The PDK used here is ASAP7 with modified .lib files: the timing, capacitance and power values were changed, while the .lef, .gds and wire RC files are unchanged. All results below are for the modified .lib, and differ from what the original PDK gives.

### src/rtl/col_ctrl_pkg.sv
// Shared definitions for the ReRAM column/row driver sequencers:
// operation codes, sequencer state encoding and default phase lengths.
package col_ctrl_pkg;

    localparam logic [1:0] OP_READ    = 2'b00;
    localparam logic [1:0] OP_SET     = 2'b01;
    localparam logic [1:0] OP_RESET   = 2'b10;
    localparam logic [1:0] OP_ILLEGAL = 2'b11;

    localparam int PRE_CYC_DEF  = 4;
    localparam int DEAD_CYC_DEF = 2;

    typedef enum logic [2:0] {
        ST_IDLE  = 3'd0,
        ST_PRE   = 3'd1,
        ST_DEAD1 = 3'd2,
        ST_PULSE = 3'd3,
        ST_DEAD2 = 3'd4,
        ST_DONE  = 3'd5
    } state_t;

    function automatic int max3(input int a, input int b, input int c);
        int m;
        m = (a > b) ? a : b;
        return (m > c) ? m : c;
    endfunction

endpackage

### src/rtl/phase_timer.sv
// Loadable down-counter; `last` is high while the count sits at 1, which marks
// the final cycle of the phase that was just loaded.
module phase_timer #(
    parameter int W = 8
) (
    input  logic         clk,
    input  logic         rst_n,
    input  logic         load,
    input  logic [W-1:0] load_val,
    output logic         last
);

    logic [W-1:0] cnt;

    always_ff @(posedge clk or negedge rst_n) begin
        if (!rst_n) begin
            cnt <= '0;
        end else if (load) begin
            cnt <= load_val;
        end else if (cnt > W'(1)) begin
            cnt <= cnt - W'(1);
        end
    end

    assign last = (cnt == W'(1));

endmodule

### src/rtl/col_pulse_sequencer.sv
// Column-driver switch sequencer: precharge, dead time, pulse, dead time, done.
// Switch enables decode from the registered state only, so at most one is ever on.
module col_pulse_sequencer
    import col_ctrl_pkg::*;
#(
    parameter int PRE_CYC  = PRE_CYC_DEF,
    parameter int DEAD_CYC = DEAD_CYC_DEF,
    parameter int PW_W     = 8
) (
`ifdef USE_POWER_PINS
    inout  wire             vccd1,
    inout  wire             vssd1,
`endif
    input  logic            wb_clk_i,
    input  logic            wb_rst_n,
    input  logic            start,
    input  logic [1:0]      op,
    input  logic [PW_W-1:0] pulse_w,
    input  logic            abort,
    output logic            SWref,
    output logic            SWc_plus,
    output logic            SWc_minus,
    output logic            busy,
    output logic            done,
    output logic            err,
    output logic            aborted,
    output logic [2:0]      dbg_state
);

    localparam int CW = max3(PW_W, $clog2(PRE_CYC + 1), $clog2(DEAD_CYC + 1));
    localparam logic [CW-1:0] PRE_LD  = CW'(PRE_CYC);
    localparam logic [CW-1:0] DEAD_LD = CW'(DEAD_CYC);

    // Request handshake: start is a level sampled on each edge while IDLE.
    // A legal request (op != 11, pulse_w != 0) is accepted on that edge and
    // op/pulse_w are captured; an illegal one yields a one-cycle err pulse.
    // While busy, start is ignored. abort acts only in PRE, DEAD1 and PULSE.
    state_t          state, next_state;
    logic [1:0]      op_q;
    logic [PW_W-1:0] pw_q;
    logic            tmr_load;
    logic [CW-1:0]   tmr_val;
    logic            tmr_last;
    logic            req_ok;
    logic            abortable;

    assign req_ok    = (op != OP_ILLEGAL) && (pulse_w != '0);
    assign abortable = (state == ST_PRE) || (state == ST_DEAD1) || (state == ST_PULSE);

    phase_timer #(.W(CW)) u_timer (
        .clk      (wb_clk_i),
        .rst_n    (wb_rst_n),
        .load     (tmr_load),
        .load_val (tmr_val),
        .last     (tmr_last)
    );

    always_ff @(posedge wb_clk_i or negedge wb_rst_n) begin
        if (!wb_rst_n) begin
            state <= ST_IDLE;
        end else begin
            state <= next_state;
        end
    end

    always_comb begin
        next_state = state;
        tmr_load   = 1'b0;
        tmr_val    = CW'(1);
        case (state)
            ST_IDLE:  if (start && req_ok) next_state = ST_PRE;
            ST_PRE:   if (abort) next_state = ST_DEAD2;
                      else if (tmr_last) next_state = ST_DEAD1;
            ST_DEAD1: if (abort) next_state = ST_DEAD2;
                      else if (tmr_last) next_state = ST_PULSE;
            ST_PULSE: if (abort || tmr_last) next_state = ST_DEAD2;
            ST_DEAD2: if (tmr_last) next_state = ST_DONE;
            ST_DONE:  next_state = ST_IDLE;
            default:  next_state = ST_IDLE;
        endcase
        // Every phase entry reloads the shared counter with that phase's length.
        if (next_state != state) begin
            tmr_load = 1'b1;
            case (next_state)
                ST_PRE:   tmr_val = PRE_LD;
                ST_DEAD1: tmr_val = DEAD_LD;
                ST_DEAD2: tmr_val = DEAD_LD;
                ST_PULSE: tmr_val = CW'(pw_q);
                default:  tmr_val = CW'(1);
            endcase
        end
    end

    always_ff @(posedge wb_clk_i or negedge wb_rst_n) begin
        if (!wb_rst_n) begin
            op_q    <= OP_READ;
            pw_q    <= '0;
            err     <= 1'b0;
            aborted <= 1'b0;
        end else begin
            err <= (state == ST_IDLE) && start && !req_ok;
            if ((state == ST_IDLE) && start && req_ok) begin
                op_q    <= op;
                pw_q    <= pulse_w;
                aborted <= 1'b0;
            end else if (abort && abortable) begin
                aborted <= 1'b1;
            end
        end
    end

    assign SWref     = (state == ST_PRE) || ((state == ST_PULSE) && (op_q == OP_READ));
    assign SWc_plus  = (state == ST_PULSE) && (op_q == OP_SET);
    assign SWc_minus = (state == ST_PULSE) && (op_q == OP_RESET);
    assign busy      = (state != ST_IDLE);
    assign done      = (state == ST_DONE);
    assign dbg_state = state;

endmodule

### config.mk
export PLATFORM = asap7
export DESIGN_NAME = col_pulse_sequencer
export DESIGN_NICKNAME = d
export VERILOG_FILES = /design/src/rtl/col_ctrl_pkg.sv /design/src/rtl/phase_timer.sv /design/src/rtl/col_pulse_sequencer.sv
export SDC_FILE = /design/constraint.sdc
export NUM_CORES = 1
export LEC_CHECK = 0
export ABC_CLOCK_PERIOD_IN_PS = 300
export BC_NLDM_LIB_FILES = /design/modified/asap7sc7p5t_AO_RVT_FF_nldm_211120.lib /design/modified/asap7sc7p5t_INVBUF_RVT_FF_nldm_220122.lib /design/modified/asap7sc7p5t_OA_RVT_FF_nldm_211120.lib /design/modified/asap7sc7p5t_SIMPLE_RVT_FF_nldm_211120.lib /design/modified/asap7sc7p5t_SEQ_RVT_FF_nldm_220123.lib
export BUFFER_PORTS_ARGS = -buffer_cell BUFx2_ASAP7_75t_R
export CAP_MARGIN = 20
export CORE_ASPECT_RATIO = 0.75
export CORE_MARGIN = 0.5
export CORE_UTILIZATION = 38
export CORNER = BC
export CTS_CLUSTER_SIZE = 30
export DETAILED_ROUTE_END_ITERATION = 12
export PLACE_DENSITY_LB_ADDON = 0.3
export SYNTH_ARGS = -nofsm -noshare
export SYNTH_HDL_FRONTEND = slang
export SYNTH_SLANG_ARGS = --single-unit
### constraint.sdc
# times in ps, capacitances in fF
create_clock -name wb_clk_i -period 300 [get_ports wb_clk_i]
set_input_delay 15 -clock wb_clk_i [delete_from_list [all_inputs] [get_ports wb_clk_i]]
set_output_delay 15 -clock wb_clk_i [all_outputs]
set_load 2 [all_outputs]
### asap7_excerpts/config.mk
# Some lines of asap7/config.mk
# A value set with ?= is a default, which the design's own settings replace.
export DONT_USE_CELLS          = *x1p*_ASAP7* *xp*_ASAP7*
export DONT_USE_CELLS          += SDF* ICG*
export MIN_ROUTING_LAYER       ?= M2
export MIN_CLK_ROUTING_LAYER   ?= M4
export MAX_ROUTING_LAYER       ?= M7
### asap7_excerpts/tech.lef
# Some lines of asap7/lef/asap7_tech_1x_201209.lef
LAYER M1
  TYPE ROUTING ;
  DIRECTION VERTICAL ;
  PITCH 0.036 ;
  WIDTH 0.018 ;
END M1
LAYER M2
  TYPE ROUTING ;
  DIRECTION HORIZONTAL ;
  WIDTH 0.018 ;
  PITCH 0.045 0.036 ;
END M2
LAYER M3
  TYPE ROUTING ;
  DIRECTION VERTICAL ;
  PITCH 0.036 ;
  WIDTH 0.018 ;
END M3
LAYER M4
  TYPE ROUTING ;
  DIRECTION HORIZONTAL ;
  PITCH 0.048 ;
  WIDTH 0.024 ;
END M4
LAYER M5
  TYPE ROUTING ;
  DIRECTION VERTICAL ;
  PITCH 0.048 ;
  WIDTH 0.024 ;
END M5
LAYER M6
  TYPE ROUTING ;
  DIRECTION HORIZONTAL ;
  PITCH 0.064 ;
  WIDTH 0.032 ;
END M6
LAYER M7
  TYPE ROUTING ;
  DIRECTION VERTICAL ;
  PITCH 0.064 ;
  WIDTH 0.032 ;
  TYPE ROUTING ;
  DIRECTION VERTICAL ;
END M7
# Some lines of asap7/lef/asap7sc7p5t_28_R_1x_220121a.lef
SITE asap7sc7p5t
  CLASS CORE ;
  SIZE 0.054 BY 0.270 ;
END asap7sc7p5t
### asap7_excerpts/setRC.tcl
# Some lines of asap7/setRC.tcl
# Resistance in kohm and capacitance in fF, per um of wire. Final timing uses extracted values instead.
set_layer_rc -layer M2 -resistance 4.62311E-02 -capacitance 1.84542E-01
set_layer_rc -layer M3 -resistance 3.63251E-02 -capacitance 1.53955E-01
set_layer_rc -layer M4 -resistance 2.03083E-02 -capacitance 1.89434E-01
set_layer_rc -layer M5 -resistance 1.93005E-02 -capacitance 1.71593E-01
set_layer_rc -layer M6 -resistance 1.18619E-02 -capacitance 1.76146E-01
set_layer_rc -layer M7 -resistance 1.25311E-02 -capacitance 1.47030E-01
set_wire_rc -signal -resistance 3.23151E-02 -capacitance 1.73323E-01
set_wire_rc -clock -resistance 5.13971E-02 -capacitance 1.44549E-01
### asap7_excerpts/modified/cells.lib
/* modified .lib: these are not the original PDK's values */
/* An excerpt, not the whole library; the values are the modified ones that the flow read. Cells:
   for some kinds of gate, the type with the most instances after synthesis of run 1. Some cells of
   the worst setup path after synthesis of run 1 are included. Delay tables are given for some arcs
   of that path, cut to the rows and columns near its slews and loads. Where several tables fit an
   arc's edges, the slowest sets its delay; tables that set no delay on this path are left out.
   Further tables are examples, with their first few index points only. All files have the units and
   conditions of the first. Other cells, attributes and tables are omitted. */
/* /design/modified/asap7sc7p5t_AO_RVT_FF_nldm_211120.lib (modified) */
library (asap7sc7p5t_AO_RVT_FF_nldm_211120) {
  delay_model : table_lookup;
  capacitive_load_unit (1,ff);
  leakage_power_unit : "1pW";
  time_unit : "1ps";
  voltage_unit : "1V";
  input_threshold_pct_fall : 50;
  input_threshold_pct_rise : 50;
  nom_voltage : 0.77;
  output_threshold_pct_fall : 50;
  output_threshold_pct_rise : 50;
  slew_lower_threshold_pct_fall : 10;
  slew_lower_threshold_pct_rise : 10;
  slew_upper_threshold_pct_fall : 90;
  slew_upper_threshold_pct_rise : 90;
  lu_table_template (delay_template_7x7_x1) {
    variable_1 : input_net_transition;
    variable_2 : total_output_net_capacitance;
  }
  power_lut_template (power_template_7x7_x1) {
    variable_1 : input_transition_time;
    variable_2 : total_output_net_capacitance;
  }
  cell (AO21x1_ASAP7_75t_R) {
    area : 0.08748;
    leakage_power () {
      value : 114.001;
    }
    pin (Y) {
      direction : output;
      function : "(A1 * A2) + (B)";
      internal_power () {
        related_pin : "B";
        when : "(!A1 * !A2)";
        rise_power (power_template_7x7_x1) {
          index_1 ("5, 10");
          index_2 ("0.72, 1.44");
          values ( \
            "0.163178, 0.170854", \
            "0.155342, 0.161659" \
          );
        }
      }
    }
    pin (A1) {
      direction : input;
      capacitance : 0.427806;
      rise_capacitance : 0.427806;
      fall_capacitance : 0.422002;
    }
    pin (A2) {
      direction : input;
      capacitance : 0.437579;
      rise_capacitance : 0.437579;
      fall_capacitance : 0.437461;
    }
    pin (B) {
      direction : input;
      capacitance : 0.437779;
      rise_capacitance : 0.432504;
      fall_capacitance : 0.437779;
    }
  }
  cell (AO32x1_ASAP7_75t_R) {
    area : 0.11664;
    pin (Y) {
      direction : output;
      function : "(A1 * A2 * A3) + (B1 * B2)";
      timing () {
        related_pin : "B2";
        timing_sense : positive_unate;
        timing_type : combinational;
        when : "(A1 * A2 * !A3 * B1)";
        cell_rise (delay_template_7x7_x1) {
          index_1 ("5, 10, 20");
          index_2 ("0.72, 1.44");
          values ( \
            "10.661, 12.438", \
            "11.2541, 13.0292", \
            "12.3837, 14.1632" \
          );
        }
      }
    }
    pin (A1) {
      direction : input;
      capacitance : 0.383594;
      rise_capacitance : 0.380213;
      fall_capacitance : 0.383594;
    }
    pin (A2) {
      direction : input;
      capacitance : 0.324119;
      rise_capacitance : 0.324119;
      fall_capacitance : 0.321808;
    }
    pin (A3) {
      direction : input;
      capacitance : 0.357039;
      rise_capacitance : 0.357039;
      fall_capacitance : 0.354544;
    }
    pin (B1) {
      direction : input;
      capacitance : 0.335277;
      rise_capacitance : 0.33476;
      fall_capacitance : 0.335277;
    }
    pin (B2) {
      direction : input;
      capacitance : 0.305731;
      rise_capacitance : 0.305731;
      fall_capacitance : 0.302189;
    }
  }
}
/* /design/modified/asap7sc7p5t_INVBUF_RVT_FF_nldm_220122.lib (modified) */
library (asap7sc7p5t_INVBUF_RVT_FF_nldm_211120) {
  lu_table_template (delay_template_7x7_x1) {
    variable_1 : input_net_transition;
    variable_2 : total_output_net_capacitance;
  }
  cell (BUFx3_ASAP7_75t_R) {
    area : 0.08748;
    pin (Y) {
      direction : output;
      function : "A";
      timing () {
        related_pin : "A";
        timing_sense : positive_unate;
        timing_type : combinational;
        cell_rise (delay_template_7x7_x1) {
          index_1 ("5, 10, 20");
          index_2 ("1.44, 2.88");
          values ( \
            "13.223, 15.1286", \
            "14.9657, 16.8465", \
            "18.0411, 19.9443" \
          );
        }
      }
    }
    pin (A) {
      direction : input;
      capacitance : 0.492394;
      rise_capacitance : 0.49229;
      fall_capacitance : 0.492394;
    }
  }
  cell (BUFx6f_ASAP7_75t_R) {
    area : 0.1458;
    leakage_power () {
      value : 263.539;
    }
    pin (Y) {
      direction : output;
      function : "A";
    }
    pin (A) {
      direction : input;
      capacitance : 0.946544;
      rise_capacitance : 0.946544;
      fall_capacitance : 0.94403;
    }
  }
  cell (INVx1_ASAP7_75t_R) {
    area : 0.04374;
    leakage_power () {
      value : 35.5517;
    }
    pin (Y) {
      direction : output;
      function : "!A";
      timing () {
        related_pin : "A";
        timing_sense : negative_unate;
        timing_type : combinational;
        cell_rise (delay_template_7x7_x1) {
          index_1 ("5, 10");
          index_2 ("0.72, 1.44");
          values ( \
            "4.06697, 5.61338", \
            "5.22433, 6.9302" \
          );
        }
      }
    }
    pin (A) {
      direction : input;
      capacitance : 0.50595;
      rise_capacitance : 0.505922;
      fall_capacitance : 0.50595;
    }
  }
}
/* /design/modified/asap7sc7p5t_OA_RVT_FF_nldm_211120.lib (modified) */
library (asap7sc7p5t_OA_RVT_FF_nldm_211120) {
  lu_table_template (delay_template_7x7_x1) {
    variable_1 : input_net_transition;
    variable_2 : total_output_net_capacitance;
  }
  cell (OA21x2_ASAP7_75t_R) {
    area : 0.10206;
    leakage_power () {
      value : 159.831;
    }
    pin (Y) {
      direction : output;
      function : "(A1 * B) + (A2 * B)";
      timing () {
        related_pin : "B";
        timing_sense : positive_unate;
        timing_type : combinational;
        when : "(A1 * !A2)";
        cell_rise (delay_template_7x7_x1) {
          index_1 ("5, 10, 20");
          index_2 ("1.44, 2.88, 5.76");
          values ( \
            "13.6253, 15.7681, 19.4462", \
            "14.3965, 16.5379, 20.2163", \
            "15.9025, 18.0409, 21.7222" \
          );
        }
      }
    }
    pin (A1) {
      direction : input;
      capacitance : 0.469951;
      rise_capacitance : 0.463691;
      fall_capacitance : 0.469951;
    }
    pin (A2) {
      direction : input;
      capacitance : 0.492852;
      rise_capacitance : 0.492852;
      fall_capacitance : 0.4928;
    }
    pin (B) {
      direction : input;
      capacitance : 0.483604;
      rise_capacitance : 0.483604;
      fall_capacitance : 0.478232;
    }
  }
}
/* /design/modified/asap7sc7p5t_SIMPLE_RVT_FF_nldm_211120.lib (modified) */
library (asap7sc7p5t_SIMPLE_RVT_FF_nldm_250407) {
  lu_table_template (delay_template_7x7) {
    variable_1 : input_net_transition;
    variable_2 : total_output_net_capacitance;
  }
  power_lut_template (power_template_7x7) {
    variable_1 : input_transition_time;
    variable_2 : total_output_net_capacitance;
  }
  cell (AND3x1_ASAP7_75t_R) {
    area : 0.08748;
    cell_leakage_power : 76.7339;
    leakage_power () {
      value : 76.7339;
    }
    pin (Y) {
      direction : output;
      function : "(A * B * C)";
      internal_power () {
        related_pin : "C";
        rise_power (power_template_7x7) {
          index_1 ("5, 10, 20");
          index_2 ("0.72, 1.44, 2.88");
          values ( \
            "0.5794, 0.595134, 0.614122", \
            "0.562315, 0.57788, 0.596926", \
            "0.546464, 0.556646, 0.573613" \
          );
        }
      }
    }
    pin (A) {
      direction : input;
      capacitance : 0.489991;
      rise_capacitance : 0.489316;
      fall_capacitance : 0.489991;
    }
    pin (B) {
      direction : input;
      capacitance : 0.459335;
      rise_capacitance : 0.459335;
      fall_capacitance : 0.450957;
    }
    pin (C) {
      direction : input;
      capacitance : 0.484063;
      rise_capacitance : 0.484063;
      fall_capacitance : 0.475108;
    }
  }
  cell (AND3x4_ASAP7_75t_R) {
    area : 0.20412;
    pin (Y) {
      direction : output;
      function : "(A * B * C)";
      timing () {
        related_pin : "B";
        timing_sense : positive_unate;
        timing_type : combinational;
        cell_rise (delay_template_7x7) {
          index_1 ("10, 20, 40");
          index_2 ("2.88, 5.76, 11.52");
          values ( \
            "15.6297, 17.7835, 21.3582", \
            "17.1608, 19.3083, 22.8843", \
            "19.5339, 21.7249, 25.3657" \
          );
        }
      }
    }
    pin (A) {
      direction : input;
      capacitance : 0.813945;
      rise_capacitance : 0.812422;
      fall_capacitance : 0.813945;
    }
    pin (B) {
      direction : input;
      capacitance : 0.780533;
      rise_capacitance : 0.780533;
      fall_capacitance : 0.756323;
    }
    pin (C) {
      direction : input;
      capacitance : 0.807142;
      rise_capacitance : 0.807142;
      fall_capacitance : 0.7821;
    }
  }
  cell (AND4x1_ASAP7_75t_R) {
    area : 0.10206;
    pin (Y) {
      direction : output;
      function : "(A * B * C * D)";
      timing () {
        related_pin : "B";
        timing_sense : positive_unate;
        timing_type : combinational;
        cell_rise (delay_template_7x7) {
          index_1 ("20, 40, 80");
          index_2 ("0.72, 1.44, 2.88, 5.76");
          values ( \
            "16.9483, 19.0504, 22.578, 28.7032", \
            "19.2129, 21.3756, 24.979, 31.2255", \
            "22.6004, 24.8107, 28.4487, 34.6992" \
          );
        }
      }
    }
    pin (A) {
      direction : input;
      capacitance : 0.493193;
      rise_capacitance : 0.492291;
      fall_capacitance : 0.493193;
    }
    pin (B) {
      direction : input;
      capacitance : 0.460394;
      rise_capacitance : 0.460394;
      fall_capacitance : 0.452487;
    }
    pin (C) {
      direction : input;
      capacitance : 0.459083;
      rise_capacitance : 0.459083;
      fall_capacitance : 0.450474;
    }
    pin (D) {
      direction : input;
      capacitance : 0.472542;
      rise_capacitance : 0.472542;
      fall_capacitance : 0.463386;
    }
  }
  cell (MAJx2_ASAP7_75t_R) {
    area : 0.13122;
    cell_leakage_power : 206.517;
    leakage_power () {
      value : 206.517;
    }
    pin (Y) {
      direction : output;
      function : "(A * B) + (A * C) + (B * C)";
      timing () {
        related_pin : "A";
        timing_sense : positive_unate;
        timing_type : combinational;
        cell_rise (delay_template_7x7) {
          index_1 ("5, 10");
          index_2 ("1.44, 2.88, 5.76");
          values ( \
            "14.2339, 16.4361, 20.2034", \
            "15.471, 17.6698, 21.4279" \
          );
        }
      }
    }
    pin (A) {
      direction : input;
      capacitance : 0.481865;
      rise_capacitance : 0.481865;
      fall_capacitance : 0.481642;
    }
    pin (B) {
      direction : input;
      capacitance : 0.913011;
      rise_capacitance : 0.904944;
      fall_capacitance : 0.913011;
    }
    pin (C) {
      direction : input;
      capacitance : 0.786254;
      rise_capacitance : 0.784392;
      fall_capacitance : 0.786254;
    }
  }
  cell (NAND2x1_ASAP7_75t_R) {
    area : 0.08748;
    cell_leakage_power : 143.125;
    leakage_power () {
      value : 143.125;
    }
    pin (Y) {
      direction : output;
      function : "(!A) + (!B)";
      timing () {
        related_pin : "A";
        timing_sense : negative_unate;
        timing_type : combinational;
        cell_rise (delay_template_7x7) {
          index_1 ("5, 10");
          index_2 ("0.72, 1.44, 2.88");
          values ( \
            "4.96316, 6.24461, 8.73555", \
            "6.01215, 7.30125, 9.80915" \
          );
        }
      }
    }
    pin (A) {
      direction : input;
      capacitance : 0.938713;
      rise_capacitance : 0.938713;
      fall_capacitance : 0.90942;
    }
    pin (B) {
      direction : input;
      capacitance : 0.940078;
      rise_capacitance : 0.938678;
      fall_capacitance : 0.940078;
    }
  }
  cell (NOR2x1_ASAP7_75t_R) {
    area : 0.08748;
    cell_leakage_power : 46.7904;
    leakage_power () {
      value : 46.7904;
    }
    pin (Y) {
      direction : output;
      function : "(!A * !B)";
      timing () {
        related_pin : "A";
        timing_sense : negative_unate;
        timing_type : combinational;
        cell_rise (delay_template_7x7) {
          index_1 ("5, 10");
          index_2 ("0.72, 1.44");
          values ( \
            "8.16867, 10.443", \
            "9.63594, 11.9828" \
          );
        }
      }
    }
    pin (A) {
      direction : input;
      capacitance : 0.838869;
      rise_capacitance : 0.810618;
      fall_capacitance : 0.838869;
    }
    pin (B) {
      direction : input;
      capacitance : 0.850226;
      rise_capacitance : 0.850226;
      fall_capacitance : 0.848717;
    }
  }
  cell (OR2x2_ASAP7_75t_R) {
    area : 0.08748;
    pin (Y) {
      direction : output;
      function : "(A) + (B)";
      timing () {
        related_pin : "B";
        timing_sense : positive_unate;
        timing_type : combinational;
        cell_rise (delay_template_7x7) {
          index_1 ("5, 10, 20");
          index_2 ("1.44, 2.88");
          values ( \
            "12.5766, 14.7622", \
            "13.99, 16.1714", \
            "16.5719, 18.7508" \
          );
        }
      }
    }
    pin (A) {
      direction : input;
      capacitance : 0.505225;
      rise_capacitance : 0.49413;
      fall_capacitance : 0.505225;
    }
    pin (B) {
      direction : input;
      capacitance : 0.503397;
      rise_capacitance : 0.503397;
      fall_capacitance : 0.502894;
    }
  }
  cell (OR3x1_ASAP7_75t_R) {
    area : 0.08748;
    cell_leakage_power : 76.447;
    leakage_power () {
      value : 76.447;
    }
    pin (Y) {
      direction : output;
      function : "(A) + (B) + (C)";
    }
    pin (A) {
      direction : input;
      capacitance : 0.575252;
      rise_capacitance : 0.575252;
      fall_capacitance : 0.574171;
    }
    pin (B) {
      direction : input;
      capacitance : 0.539605;
      rise_capacitance : 0.529285;
      fall_capacitance : 0.539605;
    }
    pin (C) {
      direction : input;
      capacitance : 0.568716;
      rise_capacitance : 0.557183;
      fall_capacitance : 0.568716;
    }
  }
  cell (TIEHIx1_ASAP7_75t_R) {
    area : 0.04374;
    cell_leakage_power : 1.41835;
    leakage_power () {
      value : 1.41835;
    }
    pin (H) {
      direction : output;
      function : "1";
    }
  }
  cell (XNOR2x2_ASAP7_75t_R) {
    area : 0.16038;
    cell_leakage_power : 279.401;
    leakage_power () {
      value : 279.401;
    }
    pin (Y) {
      direction : output;
      function : "(A * B) + (!A * !B)";
      timing () {
        related_pin : "A";
        timing_sense : non_unate;
        timing_type : combinational;
        cell_rise (delay_template_7x7) {
          index_1 ("5, 10");
          index_2 ("1.44, 2.88");
          values ( \
            "20.7353, 23.0027", \
            "21.8907, 24.1635" \
          );
        }
      }
    }
    pin (A) {
      direction : input;
      capacitance : 1.00648;
      rise_capacitance : 1.00052;
      fall_capacitance : 1.00648;
    }
    pin (B) {
      direction : input;
      capacitance : 0.943336;
      rise_capacitance : 0.943336;
      fall_capacitance : 0.853942;
    }
  }
}
/* /design/modified/asap7sc7p5t_SEQ_RVT_FF_nldm_220123.lib (modified) */
library (asap7sc7p5t_SEQ_RVT_FF_nldm_220123) {
  lu_table_template (delay_template_7x7) {
    variable_1 : input_net_transition;
    variable_2 : total_output_net_capacitance;
  }
  power_lut_template (passive_power_template_7x1) {
    variable_1 : input_transition_time;
  }
  cell (DFFASRHQNx1_ASAP7_75t_R) {
    area : 0.37908;
    leakage_power () {
      value : 190.671;
    }
    pin (QN) {
      direction : output;
      function : "IQN";
      timing () {
        related_pin : "CLK";
        timing_sense : non_unate;
        timing_type : rising_edge;
        cell_rise (delay_template_7x7) {
          index_1 ("5, 10");
          index_2 ("1.44, 2.88, 5.76");
          values ( \
            "46.9519, 53.7143, 64.9407", \
            "48.7212, 55.4867, 66.7109" \
          );
        }
      }
    }
    pin (CLK) {
      direction : input;
      capacitance : 0.508184;
      rise_capacitance : 0.508184;
      fall_capacitance : 0.507988;
      internal_power () {
        when : "(!D * !RESETN * !SETN * !QN)";
        rise_power (passive_power_template_7x1) {
          index_1 ("5, 10");
          values ( \
            "0.371295, 0.365923" \
          );
        }
      }
    }
    pin (D) {
      direction : input;
      capacitance : 0.629663;
      rise_capacitance : 0.629663;
      fall_capacitance : 0.626716;
    }
    pin (RESETN) {
      direction : input;
      capacitance : 0.810938;
      rise_capacitance : 0.810938;
      fall_capacitance : 0.808306;
    }
    pin (SETN) {
      direction : input;
      capacitance : 1.1761;
      rise_capacitance : 1.17373;
      fall_capacitance : 1.1761;
    }
    ff (IQN,IQNN) {
      clear : "!SETN";
      clocked_on : "CLK";
      next_state : "!D";
      preset : "!RESETN";
    }
  }
}
(results with the modified .lib)
-- Word level (Yosys, flattened, before mapping)
Index checks and enable logic that the tools add are counted.
- latch bits: 0
- memories: 0
- register bits: 23
- memory bits (writable): 0
- bits in read-only memories: 0
- input port bits: 14
- muxes and demuxes: 15
- $lt $le $gt $ge: 1
- equality and inequality tests: 14
- bitwise logic cells: 0
- shifts and indexed selects: 0
- div/mod/pow operators: 0
- reductions and logical operators: 21
- $add $sub $neg: 1
- multipliers: 0
- operators with widths (kind ; number):
    two-way mux 8 bit ; 3
    case mux 8 bit (3 select lines) ; 1
    two-way mux 3 bit ; 7
    case mux 3 bit (5 select lines) ; 1
    equality test 3 x 2 -> 1 bit (second input constant) ; 4
    equality test 3 bit (second input constant) ; 3
    logical AND 1 bit ; 9
    equality test 8 x 1 -> 1 bit (second input constant) ; 1
    > comparator 8 x 1 -> 1 bit (second input constant) ; 1
    nonzero test 8 bit ; 1
    subtractor 8 x 1 -> 8 bit (second input constant) ; 1
    equality test 3 x 1 -> 1 bit (second input constant) ; 2
    logical OR 1 bit ; 4
    nonzero test 2 bit ; 2
    zero test 3 bit ; 1
    two-way mux 1 bit ; 3
    != test 3 bit ; 1
    nonzero test 3 bit ; 1
    equality test 2 x 1 -> 1 bit (second input constant) ; 1
    equality test 2 bit (second input constant) ; 1
    zero test 2 bit ; 1
    != test 2 bit (second input constant) ; 1
    OR reduction 2 bit ; 1
    zero test 1 bit ; 1

-- Longest topological paths before layout
Gate-level depths: netlist of run 1.
- depth in word-level cells: 10
- depth in mapped cells: 9
- gate-level depth less buffers: 7

-- Cells and area by module
A second synthesis of run 1 with hierarchy kept.
- cell total of the unflattened synthesis: 160
- area total of the unflattened synthesis: 22.103 µm²
- by module, submodules not included (module ; area an instance (µm²) ; seq. area each (µm²) ; cells each ; times used):
    col_pulse_sequencer ; 13.880 ; 5.686 ; 110 ; 1
    phase_timer ; 8.223 ; 3.033 ; 50 ; 1

-- Worst setup path after synthesis of run 1
No wires, ideal clock.
- path kind: register to register
- start: register u_timer.cnt[2]
- end: register u_timer.cnt[2]
- stages on the path, launching flop included: 8
- data required time: 283.1 ps
- data arrival time: 154.5 ps
- slack: 128.6 ps
- cells stage by stage: DFFASRHQNx1 AND4x1 AND3x4 OA21x2 OR2x2 BUFx6f AO32x1 BUFx3
- longest elaborated chain between the ends: 9
- elaborated cells between the ends (all ways): 23
- classes of those cells: 1 x add/sub; 1 x order compare; 6 x eq/ne; 12 x mux; 3 x reduce/logical
- ends and longest elaborated chain (what ; RTL line ; RTL):
    start: declaration ; phase_timer.sv:13 ; logic [W-1:0] cnt;
    start signal: assignment ; phase_timer.sv:19 ; cnt <= load_val;
    start signal: assignment ; phase_timer.sv:21 ; cnt <= cnt - W'(1);
    equality test 8 x 1 -> 1 bit * ; phase_timer.sv:25 ; assign last = (cnt == W'(1));
    two-way mux 3 bit, or another cell as far along ; col_pulse_sequencer.sv:75 ; else if (tmr_last) next_state = ST_PULSE;
    two-way mux 3 bit (on tied branches) ; col_pulse_sequencer.sv:74, col_pulse_sequencer.sv:72, col_pulse_sequencer.sv:76 ;
    case mux 3 bit (5 select lines) * ; col_pulse_sequencer.sv:70 ; case (state)
    net next_state[0] ; col_pulse_sequencer.sv:38 ; state_t state, next_state;
    equality test 3 bit / equality test 3 x 2 -> 1 bit (equally long branches) ; col_pulse_sequencer.sv:84 ; case (next_state)
    OR reduction 2 bit (no line) ; n/a ;
    case mux 8 bit (3 select lines) ; col_pulse_sequencer.sv:84 ;
    two-way mux 8 bit ; col_pulse_sequencer.sv:82 ; if (next_state != state) begin
    two-way mux 8 bit ; phase_timer.sv:18 ; end else if (load) begin
The timed path passes the listed nets; every way through them passes the cells marked *. The select of a mux whose other input is x is not followed.
A chain may end at the register's enable or synchronous reset.

-- Worst setup path after layout of run 1
- start: register state[2] (netlist: dbg_state[2])
- end: register u_timer.cnt[5]
- longest elaborated chain between the ends: 8
- elaborated cells between the ends (all ways): 24
- classes of those cells: 9 x eq/ne; 12 x mux; 3 x reduce/logical
- ends and longest elaborated chain (what ; RTL line ; RTL):
    start: declaration ; col_pulse_sequencer.sv:38 ;
    start signal: assignment ; col_pulse_sequencer.sv:62 ; state <= next_state;
    two-way mux 3 bit (on tied branches) ; col_pulse_sequencer.sv:75, col_pulse_sequencer.sv:73 ;
    two-way mux 3 bit (on tied branches) ; col_pulse_sequencer.sv:74, col_pulse_sequencer.sv:72 ;
    case mux 3 bit (5 select lines) ; col_pulse_sequencer.sv:70 ;
    equality test 3 bit / equality test 3 x 2 -> 1 bit (equally long branches) ; col_pulse_sequencer.sv:84 ;
    OR reduction 2 bit (no line) ; n/a ;
    case mux 8 bit (3 select lines) ; col_pulse_sequencer.sv:84 ;
    two-way mux 8 bit ; col_pulse_sequencer.sv:82 ;
    two-way mux 8 bit ; phase_timer.sv:18 ;
Parallel ways exist; a longest one is shown, timed or not.

-- Use of the excerpt's cells after synthesis of run 1
- instances and area (cell ; number ; area of all instances (µm²)):
    DFFASRHQNx1 ; 23 ; 8.719
    AO21x1 ; 20 ; 1.750
    AND3x1 ; 11 ; 0.962
    NAND2x1 ; 9 ; 0.787
    NOR2x1 ; 9 ; 0.787
    INVx1 ; 9 ; 0.394
    OR3x1 ; 8 ; 0.700
    OA21x2 ; 6 ; 0.612
    AND4x1 ; 4 ; 0.408
    XNOR2x2 ; 3 ; 0.481
    BUFx6f ; 3 ; 0.437
    BUFx3 ; 2 ; 0.175
    OR2x2 ; 2 ; 0.175
    AND3x4 ; 1 ; 0.204
    MAJx2 ; 1 ; 0.131
    AO32x1 ; 1 ; 0.117
    TIEHIx1 ; 1 ; 0.044
    other types (14) ; 31 ; 3.353
    all cells ; 144 ; 20.237

-- Worst setup path after synthesis of run 1, arc by arc
No wires, ideal clock.
- path kind: register to register
- clock arrival at the launching flip-flop: 0.0 ps
- arcs (cell ; arc ; edges ; slew at the input (ps) ; fanout ; load (fF) ; arc delay (ps)):
    DFFASRHQNx1 ; CLK->QN ; rise->rise ; 0.0 ; 4 ; 2.76 ; 51.4
    AND4x1 ; B->Y ; rise->rise ; 31.0 ; 3 ; 2.14 ; 22.1
    AND3x4 ; B->Y ; rise->rise ; 14.0 ; 7 ; 4.91 ; 17.8
    OA21x2 ; B->Y ; rise->rise ; 9.9 ; 3 ; 1.88 ; 15.0
    OR2x2 ; B->Y ; rise->rise ; 8.5 ; 1 ; 0.95 ; 12.8
    BUFx6f ; A->Y ; rise->rise ; 6.2 ; 4 ; 2.32 ; 12.8
    AO32x1 ; B2->Y ; rise->rise ; 6.5 ; 1 ; 0.49 ; 10.3
    BUFx3 ; A->Y ; rise->rise ; 5.5 ; 1 ; 0.63 ; 12.3
- data arrival time: 154.5 ps
- data required time: 283.1 ps
- slack: 128.6 ps

(results with the modified .lib)
==> impl_metrics.ini, run 1 <==
[sta]
fmax_mhz = 5050
rsz0062_at_grt = no
slew_headroom_pct = 71.9
fin_worst_skew_ps = 3.04
min_period_ps = 198
timing.final.crit_share_pct = 66.0
hold_viol = 0
setup_tns_ps = 0
worst_pin_slew_ps = 90.0
finalMaxSlewViolations = 0
setup_viol = 0

[power_and_ir_drop]
switching_share_pct = 32.0
p_sw_w = 0.000232
p_comb_share_pct = 59.6
power_report.internal_total_w = 0.000491
seqPwrFrac_pct = 31.9
p_clk_share_pct = 8.5
total_leakage_power_nw = 14.8
peakVddDrop_mv = 6.70
p_per_area_nw_per_um2 = 28600

[logic_synthesis]
synth_area_per_cell_um2 = 0.141
yosys.cell_count.top_type = DFFASRHQNx1
ys_types = 31
ys_seq_area_share_pct = 43.1
synth_seq_cells = 23
synthTopCellsByArea = DFFASRHQNx1 (43%), AO21x1 (8.6%), AND3x1 (4.8%)
netlist_top_cells_count = DFFASRHQNx1 (23), AO21x1 (20), AND3x1 (11)
synth_area_leader_cell = DFFASRHQNx1
yosys_warnings = 1
ys.flop_type = DFFASRHQNx1
async_flop_share_pct = 100
yosys.area.top_type_share_pct = 43.1
synth_area_um2 = 20.2
synth_cells = 144

[floorplan]
coreArea_um2 = 52.0
die_w_um = 9.43
dieArea_um2 = 69.0
rows = 23
io_pins = 24
start_util_pct = 38.9
chipHeight_um = 7.32

[routing]
post_drt_wl_per_cell_um = 1.51
num_vias = 1560
ant_nets = 0
vias_per_cell = 6.12
drc = 0
dr.first_iter.drc_count = 36
first_pass_iters = 2
wirelength_um = 386

[final_layout]
area_delta_synth_final_pct = 25.1
fin_cells = 255
layout-drive-gt1-share_pct = 36.4
nets = 224
nFillCells = 280
diodes = 0

[setup_path]
worstPathMaxFanout = 18
path_common_cell = NAND2x1
cp_slowest_cell = DFFASRHQNx1
critPathMaxStageDelay_ps = 78
cp_num_buf_inv = 0
end_kind = register
worstPathRequired_ps = 327
worst_ep_arrival_time_ps = 224
crit_family = simple AND/OR/NAND/NOR gates
worst_setup_path_start_kind = register
path_cells = AND3x1, NAND2x1, NOR2x2, AO21x1, OR3x1, NAND2x1
crit_type = register to register

[grt]
grt_use_total_pct = 7.51
grt_pass1_wl_um = 647
grt_pass1_vias = 1461
grt_max_degree = 24
grt_overflow = 0

[clock_tree]
cts.sink_count = 23
clk_pin_slew_ps = 31
h-tree-depth = 1
root_buffer = BUFx2
cts_tree = done
insertion_delay_ps = 40
cts_made_buffers = 3
post-cts-setup-buffers = 0
clk_path_buf_depth = 2

[run]
cap_violations = 0

[hold_path]
hold_path.class = input port to register

[placement]
io_buffers = 23
place.detailed.hpwl_um = 292
placed_cells = 227
gp_congestion = 0.539

[run_status]
status = finished clean
## power by group through the flow
stage	combinational [W]	sequential (W)	clock (W)
2_1_floorplan	0.000435	0.000219	0
3_3_place_gp	0.000414	0.000233	0
3_5_place_dp	0.000417	0.000235	0
4_1_cts	0.000430	0.000231	0.0000622
5_1_grt	0.000446	0.000234	0.0000656
6_report	0.000431	0.000231	0.0000612
## layer usage
layer	up-vias	global-route usage (%)	wire length, um	part of all wire [%]
M1	596	-	-	-
M2	869	17.7	165	43
M3	83	14.9	189	49
M4	12	2.45	24	6.2
M5	0	1.52	7	1.8
M6	0	0	0	0
M7	-	0	0	0
## worst paths after layout
| path | start | endpoint | slack, ps | depth (start not counted) |
|---|---|---|---|---|
| worst min-delay path | op[1] | op_q[1] | 2 | 4 |
| worst min register to register | pw_q[5] | u_timer.cnt[5] | 47 | 2 |
| worst max register to register | dbg_state[2] | u_timer.cnt[5] | 102 | 6 |
| min in group asynchronous | wb_rst_n | u_timer.cnt[6] | 3 | 3 |
| max in group asynchronous | wb_rst_n | pw_q[2] | 271 | 3 |
| worst max-delay path | dbg_state[2] | u_timer.cnt[5] | 102 | 6 |
## what timing repair did
item,4_1_cts,5_1_grt
hold endpoints to repair,37,0
setup endpoints to repair,0,0
hold buffers,24,0
gates resized for setup,0,0
## worst register-to-register path, stage by stage, from the launching register on
cell and delay, ps:
DFFASRHQNx1 78, AND3x1 18, NAND2x1 9, NOR2x2 27, AO21x1 24, OR3x1 24
NAND2x1 6
## cell usage in the layout (no fill, tap or decap), types with 2 or more instances in the layout
master and n:
AND3x1 11, OA211x2 2, NAND2x1 9, OR3x1 8, BUFx2 50, AOI21x1 3
INVx1 10, AO21x1 20, AND4x1 4, NOR2x1 9, OR4x1 3, TIEHIx1 23
DFFASRHQNx1 23, INVx2 2, AND2x2 6, XNOR2x2 3, OA21x2 6, OR2x2 2
INVx3 2, OAI21x1 5
## metrics by stage
stage	hold slack, ps	setup slack [ps]	utilization [%]	power [W]	cell area [um^2]
after CTS	1.73	104	48.7	0.000723	25.3
final	2.25	102	48.7	0.000723	25.3
after floorplan	-4.61	129	-	0.000654	21.2
after global routing	0.323	96.6	48.7	0.000746	25.3
after detailed placement	25.6	109	44.8	0.000652	23.3
after global placement	25.5	114	44.8	0.000648	23.3
## cell families after synthesis
| logic type | count (synthesis) | synth area share [%] |
|---|---|---|
| and+or+nand+nor | 54 | 24.7 |
| DFF | 23 | 43.1 |
| xor gates and xnor gates | 4 | 3.24 |
| AOI/OAI and AO/OA | 40 | 20.3 |
| other | 1 | 0.216 |
| buffers and inverters | 21 | 7.78 |
| adders and majority gates | 1 | 0.648 |
## registers in the layout, summed over array words and instances (netlist names)
name,cells
aborted,1
dbg_state,3
err,1
op_q,2
pw_q,8
u_timer.cnt,8
## area by class of cell
class	instances	area (um^2)	area share [%]
Clock buffer	3	0.219	0.864
Sequential cell	23	8.72	34.4
Timing Repair Buffer	47	3.43	13.5
Multi-Input combinational cell	99	9.90	39.1
Inverter	13	0.656	2.59
Tap cell	46	1.34	5.30
Clock inverter	1	0.0437	0.173
Tie cell	23	1.01	3.97
(Power assumes the default switching activity.)
==> inputs of run 2 (changes only) <==
--- a/config.mk
+++ b/config.mk
@@ -5,7 +5,7 @@
 export SDC_FILE = /design/constraint.sdc
 export NUM_CORES = 1
 export LEC_CHECK = 0
-export ABC_CLOCK_PERIOD_IN_PS = 300
+export ABC_CLOCK_PERIOD_IN_PS = 160
 export BC_NLDM_LIB_FILES = /design/modified/asap7sc7p5t_AO_RVT_FF_nldm_211120.lib /design/modified/asap7sc7p5t_INVBUF_RVT_FF_nldm_220122.lib /design/modified/asap7sc7p5t_OA_RVT_FF_nldm_211120.lib /design/modified/asap7sc7p5t_SIMPLE_RVT_FF_nldm_211120.lib /design/modified/asap7sc7p5t_SEQ_RVT_FF_nldm_220123.lib
 export BUFFER_PORTS_ARGS = -buffer_cell BUFx2_ASAP7_75t_R
 export CAP_MARGIN = 20
==> constraint.sdc (replaced) <==
# times in ps, capacitances in fF
create_clock -name wb_clk_i -period 160 [get_ports wb_clk_i]
set_input_delay 8 -clock wb_clk_i [delete_from_list [all_inputs] [get_ports wb_clk_i]]
set_output_delay 8 -clock wb_clk_i [all_outputs]
set_load 2 [all_outputs]
(results with the modified .lib)
==> run 2 against run 1 <==
  * The flow now finishes with violations (setup timing)
  * Design area grew 16%
  * Clock skew grew 1.9 ps
  * Sequential power grew 75%
  * Register-to-register slack lost 120 ps
  * Hold slack gained 1.4 ps
  * Worst setup slack lost 120 ps
  * Global-route usage grew 1.4 points
  * Clock power grew 120%
  * Power grew 130%
  * Critical path depth grew 1
  * Fmax grew 11%
  * Sequential share of layout area shrank 4.7 points
  * Critical endpoint unchanged
  * Largest cell class unchanged
==> impl_metrics.ini, run 2 (same netlist as run 1, synthesis figures left out) <==
[run_status]
status = finished, violations left
violations = setup timing

[routing]
num_vias = 1708
dr.first_iter.drc_count = 13
ant_nets = 0
vias_per_cell = 5.89
post_drt_wl_per_cell_um = 1.54
first_pass_iters = 2
drc = 0
wirelength_um = 446

[power_and_ir_drop]
p_sw_w = 0.000481
power_report.internal_total_w = 0.00121
total_leakage_power_nw = 19.2
p_comb_share_pct = 68.2
seqPwrFrac_pct = 24.0
peakVddDrop_mv = 14.5
p_clk_share_pct = 7.9
p_per_area_nw_per_um2 = 57600
switching_share_pct = 28.5

[setup_path]
cp_num_buf_inv = 1
path_cells = BUFx3, AND3x4, NAND2x2, NOR2x2, AO21x2, OR3x1, NAND2x1
crit_type = register to register
crit_family = flip-flops
end_kind = register
worstPathMaxFanout = 7
worst_ep_arrival_time_ps = 207
cp_slowest_cell = DFFASRHQNx1
worst_setup_path_start_kind = register
worstPathRequired_ps = 188
critPathMaxStageDelay_ps = 64

[sta]
rsz0062_at_grt = yes
timing.final.crit_share_pct = 112
hold-worst-slack_ps = 3.60
setup_ws_ps = -18.8
hold_viol = 0
fmax_mhz = 5590
finalMaxSlewViolations = 0
fin_worst_skew_ps = 4.97
slew_headroom_pct = 71.5
setup_viol = 25
worst_pin_slew_ps = 91.3
min_period_ps = 179

[final_layout]
nets = 259
diodes = 0
final_cell_mix = BUFx2 (55), DFFASRHQNx1 (23), TIEHIx1 (23), AO21x1 (19), BUFx3 (19)
area_delta_synth_final_pct = 45.0
layout-drive-gt1-share_pct = 48.4
layout_commonest_cell = BUFx2
final_util_pct = 56.5
fin_cells = 290

[clock_tree]
h-tree-depth = 1
clk_path_buf_depth = 2
clk_pin_slew_ps = 38
cts_tree = done
cts_made_buffers = 3
root_buffer = BUFx2
cts.sink_count = 23
insertion_delay_ps = 43

[floorplan]
coreArea_um2 = 52.0
chipHeight_um = 7.32
dieArea_um2 = 69.0
rows = 23
die_w_um = 9.43
io_pins = 24
start_util_pct = 38.9

[grt]
grt_pass1_vias = 1644
grt_overflow = 0
grt_pass1_wl_um = 747
grt_max_degree = 24
grt_use_total_pct = 8.89

[placement]
placed_cells = 245
preCtsSetupSlack_ps = -7.98
io_buffers = 23
place.detailed.hpwl_um = 308
gp_congestion = 0.538

[hold_path]
hold_path.class = input port to register

[run]
cap_violations = 0
==> run 2: metrics by stage <==
step | instance area, um^2 | power [W] | TNS [ps]
after floorplan | 21.2 | 0.00123 | -43.1
after global placement | 25.0 | 0.00141 | -31.8
after detailed placement | 25.0 | 0.00141 | -39.8
after CTS | 28.9 | 0.00165 | -239
after global routing | 29.3 | 0.00174 | -422
final | 29.3 | 0.00169 | -297
==> run 2: per-layer routing <==
layer / global-route usage [%] / wire length, um
M7: 0 / 0
M6: 0 / 0
M5: 1.79 / 6
M4: 2.51 / 29
M3: 19.5 / 235
M2: 19.1 / 175
==> run 2: final timing paths <==
kind | startpoint | to | slack (ps) | cells after the start
max | dbg_state[1] | u_timer.cnt[5] | -19 | 7
min | abort | dbg_state[2] | 4 | 5
max reg2reg | dbg_state[1] | u_timer.cnt[5] | -19 | 7
min reg2reg | u_timer.cnt[7] | u_timer.cnt[7] | 48 | 2
max in group asynchronous | wb_rst_n | dbg_state[2] | 124 | 4
min in group asynchronous | wb_rst_n | op_q[0] | 6 | 4
==> run 2: what timing repair did <==
| action | CTS | global route |
|---|---|---|
| setup buffers | 5 | 0 |
| setup endpoints to repair | 23 | 27 |
| hold endpoints to repair | 39 | 2 |
| resized for setup | 15 | 9 |
| hold buffers | 34 | 2 |
| pin swaps | 12 | 1 |
==> run 2: layout make-up <==
cell class	instances	area, um^2
clock buffer	3	0.219
clock inverter	1	0.102
fill	262	22.6
inverter	13	0.671
multi-input combinational	99	10.3
sequential	23	8.72
tap	46	1.34
tie	23	1.01
timing repair buffer	82	7.03
==> run 2: power by group through the flow <==
stage,Combinational [W],Clock (W),Sequential [W]
finish,0.00115,0.000133,0.000405
global route,0.00119,0.000140,0.000410
CTS,0.00111,0.000133,0.000405
detailed placement,0.000995,0,0.000416
global placement,0.000993,0,0.000415
floorplan,0.000820,0,0.000410
==> run 2: worst reg2reg max path, stage by stage (launching register included) <==
cell and delay [ps]:
DFFASRHQNx1 64, BUFx3 24, AND3x4 14, NAND2x2 7, NOR2x2 13, AO21x2 17, OR3x1 21, NAND2x1 5
==> inputs of run 3 (changes only) <==
--- a/config.mk
+++ b/config.mk
@@ -15,7 +15,6 @@
 export CORNER = BC
 export CTS_CLUSTER_SIZE = 30
 export DETAILED_ROUTE_END_ITERATION = 12
-export PLACE_DENSITY_LB_ADDON = 0.3
 export SYNTH_ARGS = -nofsm -noshare
 export SYNTH_HDL_FRONTEND = slang
 export SYNTH_SLANG_ARGS = --single-unit
(results with the modified .lib)
==> run 3 against run 2 <==
  * The run still ends with setup timing unresolved
  * Flip-flop and latch count unchanged
  * Clock power fell by 13%
  * Largest cell class unchanged
  * Non-clock buffer count increased by 14
  * Combinational power increased by 21%
  * Final cell count increased by 4.8%
  * Fmax is 2.3% lower
  * Hold slack lost 0.89 ps
  * Die area is the same
  * Largest power group unchanged
==> impl_metrics.ini, run 3 (same netlist as run 1, synthesis figures left out) <==
[sta]
finalMaxSlewViolations = 0
fmax_mhz = 5470
worst_pin_slew_ps = 86.1
slew_headroom_pct = 73.1
setup_viol = 27
setup_ws_ps = -23.0
hold-worst-slack_ps = 2.71
min_period_ps = 183
fin_worst_skew_ps = 3.39
hold_viol = 0
rsz0062_at_grt = yes
timing.final.crit_share_pct = 114

[power_and_ir_drop]
peakVddDrop_mv = 16.6
power.total_w = 0.00191
p_per_area_nw_per_um2 = 61100
total_leakage_power_nw = 21.5

[floorplan]
io_pins = 24
start_util_pct = 38.9
rows = 23
die_w_um = 9.43
coreArea_um2 = 52.0
chipHeight_um = 7.32
dieArea_um2 = 69.0

[setup_path]
worstPathRequired_ps = 152
worstPathMaxFanout = 3
crit_type = register to output pin
worst_setup_path_start_kind = register
end_kind = output pin
worst_ep_arrival_time_ps = 175

[routing]
wirelength_um = 462
num_vias = 1725
post_drt_wl_per_cell_um = 1.52
drc = 0
dr.first_iter.drc_count = 28
ant_nets = 0
first_pass_iters = 4
vias_per_cell = 5.67

[clock_tree]
cts_tree = done
cts.sink_count = 23
insertion_delay_ps = 40
root_buffer = BUFx2
cts_made_buffers = 3
clk_path_buf_depth = 2
clk_pin_slew_ps = 33
h-tree-depth = 1

[run]
cap_violations = 0

[final_layout]
area_delta_synth_final_pct = 54.5
nets = 273
diodes = 0
layout-drive-gt1-share_pct = 53.1
final_cell_mix = BUFx2 (52), BUFx3 (29), DFFASRHQNx1 (23), TIEHIx1 (23), AO21x1 (19)
nFillCells = 270
layout_commonest_cell = BUFx2

[run_status]
violations = setup timing
status = finished, violations left

[placement]
io_buffers = 23
place.detailed.hpwl_um = 319
gp_congestion = 0.557

[hold_path]
hold_path.class = input port to register

[grt]
grt_overflow = 0
grt_max_degree = 24
grt_pass1_vias = 1643
grt_use_total_pct = 8.58
grt_pass1_wl_um = 722
run 3: cell count changes in the layout (fill, tap and decap cells not counted), sizes merged:
cell | before | now
BUF | 85 | 99
run 3: final timing paths:
| kind | start | to | slack (ps) | cells past startpoint |
|---|---|---|---|---|
| max in group asynchronous | wb_rst_n | pw_q[4] | 128 | 4 |
| worst max register to register | dbg_state[1] | u_timer.cnt[2] | -20 | 10 |
| min in group asynchronous | wb_rst_n | aborted | 9 | 4 |
| worst max-delay path | dbg_state[1] | SWc_plus | -23 | 6 |
| worst min-delay path | abort | aborted | 3 | 4 |
| worst min register to register | u_timer.cnt[7] | u_timer.cnt[7] | 48 | 2 |
run 3: report_power, final:
part           switching [W]  internal [W]  leakage (nW)
clock network      0.0000643     0.0000515         0.150
registers          0.0000541      0.000354          2.56
logic               0.000391      0.000996          18.7
run 3: what timing repair did:
item / 4_1_cts / 5_1_grt
endpoints found under the setup margin: 24 / 28
gates resized for setup: 28 / 17
gates cloned: 1 / 0
hold endpoints to repair: 36 / 2
pin swaps: 12 / 13
hold buffers: 31 / 2
setup buffers: 12 / 3
run 3: final cells by class:
cell class,count,area (um^2),share of cell area (%)
repair buffers,96,8.68,27.8
clock buffers,3,0.219,0.700
multi-input cells,99,10.5,33.6
inverters,13,0.744,2.38
flip-flops and latches,23,8.72,27.9
well taps,46,1.34,4.29
clock inverters,1,0.0437,0.140
tie cells,23,1.01,3.22
run 3: per-stage QoR:
| stage | setup slack (ps) | TNS (ps) | util, % | area [um^2] | cells |
|---|---|---|---|---|---|
| 5_1_grt | -27.6 | -470 | 60.1 | 31.3 | 304 |
| 6_report | -23.0 | -333 | 60.1 | 31.3 | 304 |
| 2_1_floorplan | -10.2 | -43.1 | - | 21.2 | 166 |
| 3_3_place_gp | -7.19 | -66.4 | 49.3 | 25.6 | 252 |
| 3_5_place_dp | -7.54 | -79.3 | 49.3 | 25.6 | 252 |
| 4_1_cts | -19.5 | -222 | 58.2 | 30.3 | 299 |
run 3: worst max-delay path, stage by stage (launching register included):
cell and delay, ps:
DFFASRHQNx1 57, BUFx6f 20, INVx4 4, BUFx6f 12, AND3x4 15, AND3x1 12, BUFx3 14
run 3: routing by layer:
layer,up-vias,global-route usage [%],routed length [um]
M1,694,-,-
M4,16,2.57,35
M3,76,17.6,234
M5,0,1.66,8
M7,-,0,0
M2,939,19.8,183
M6,0,0,0
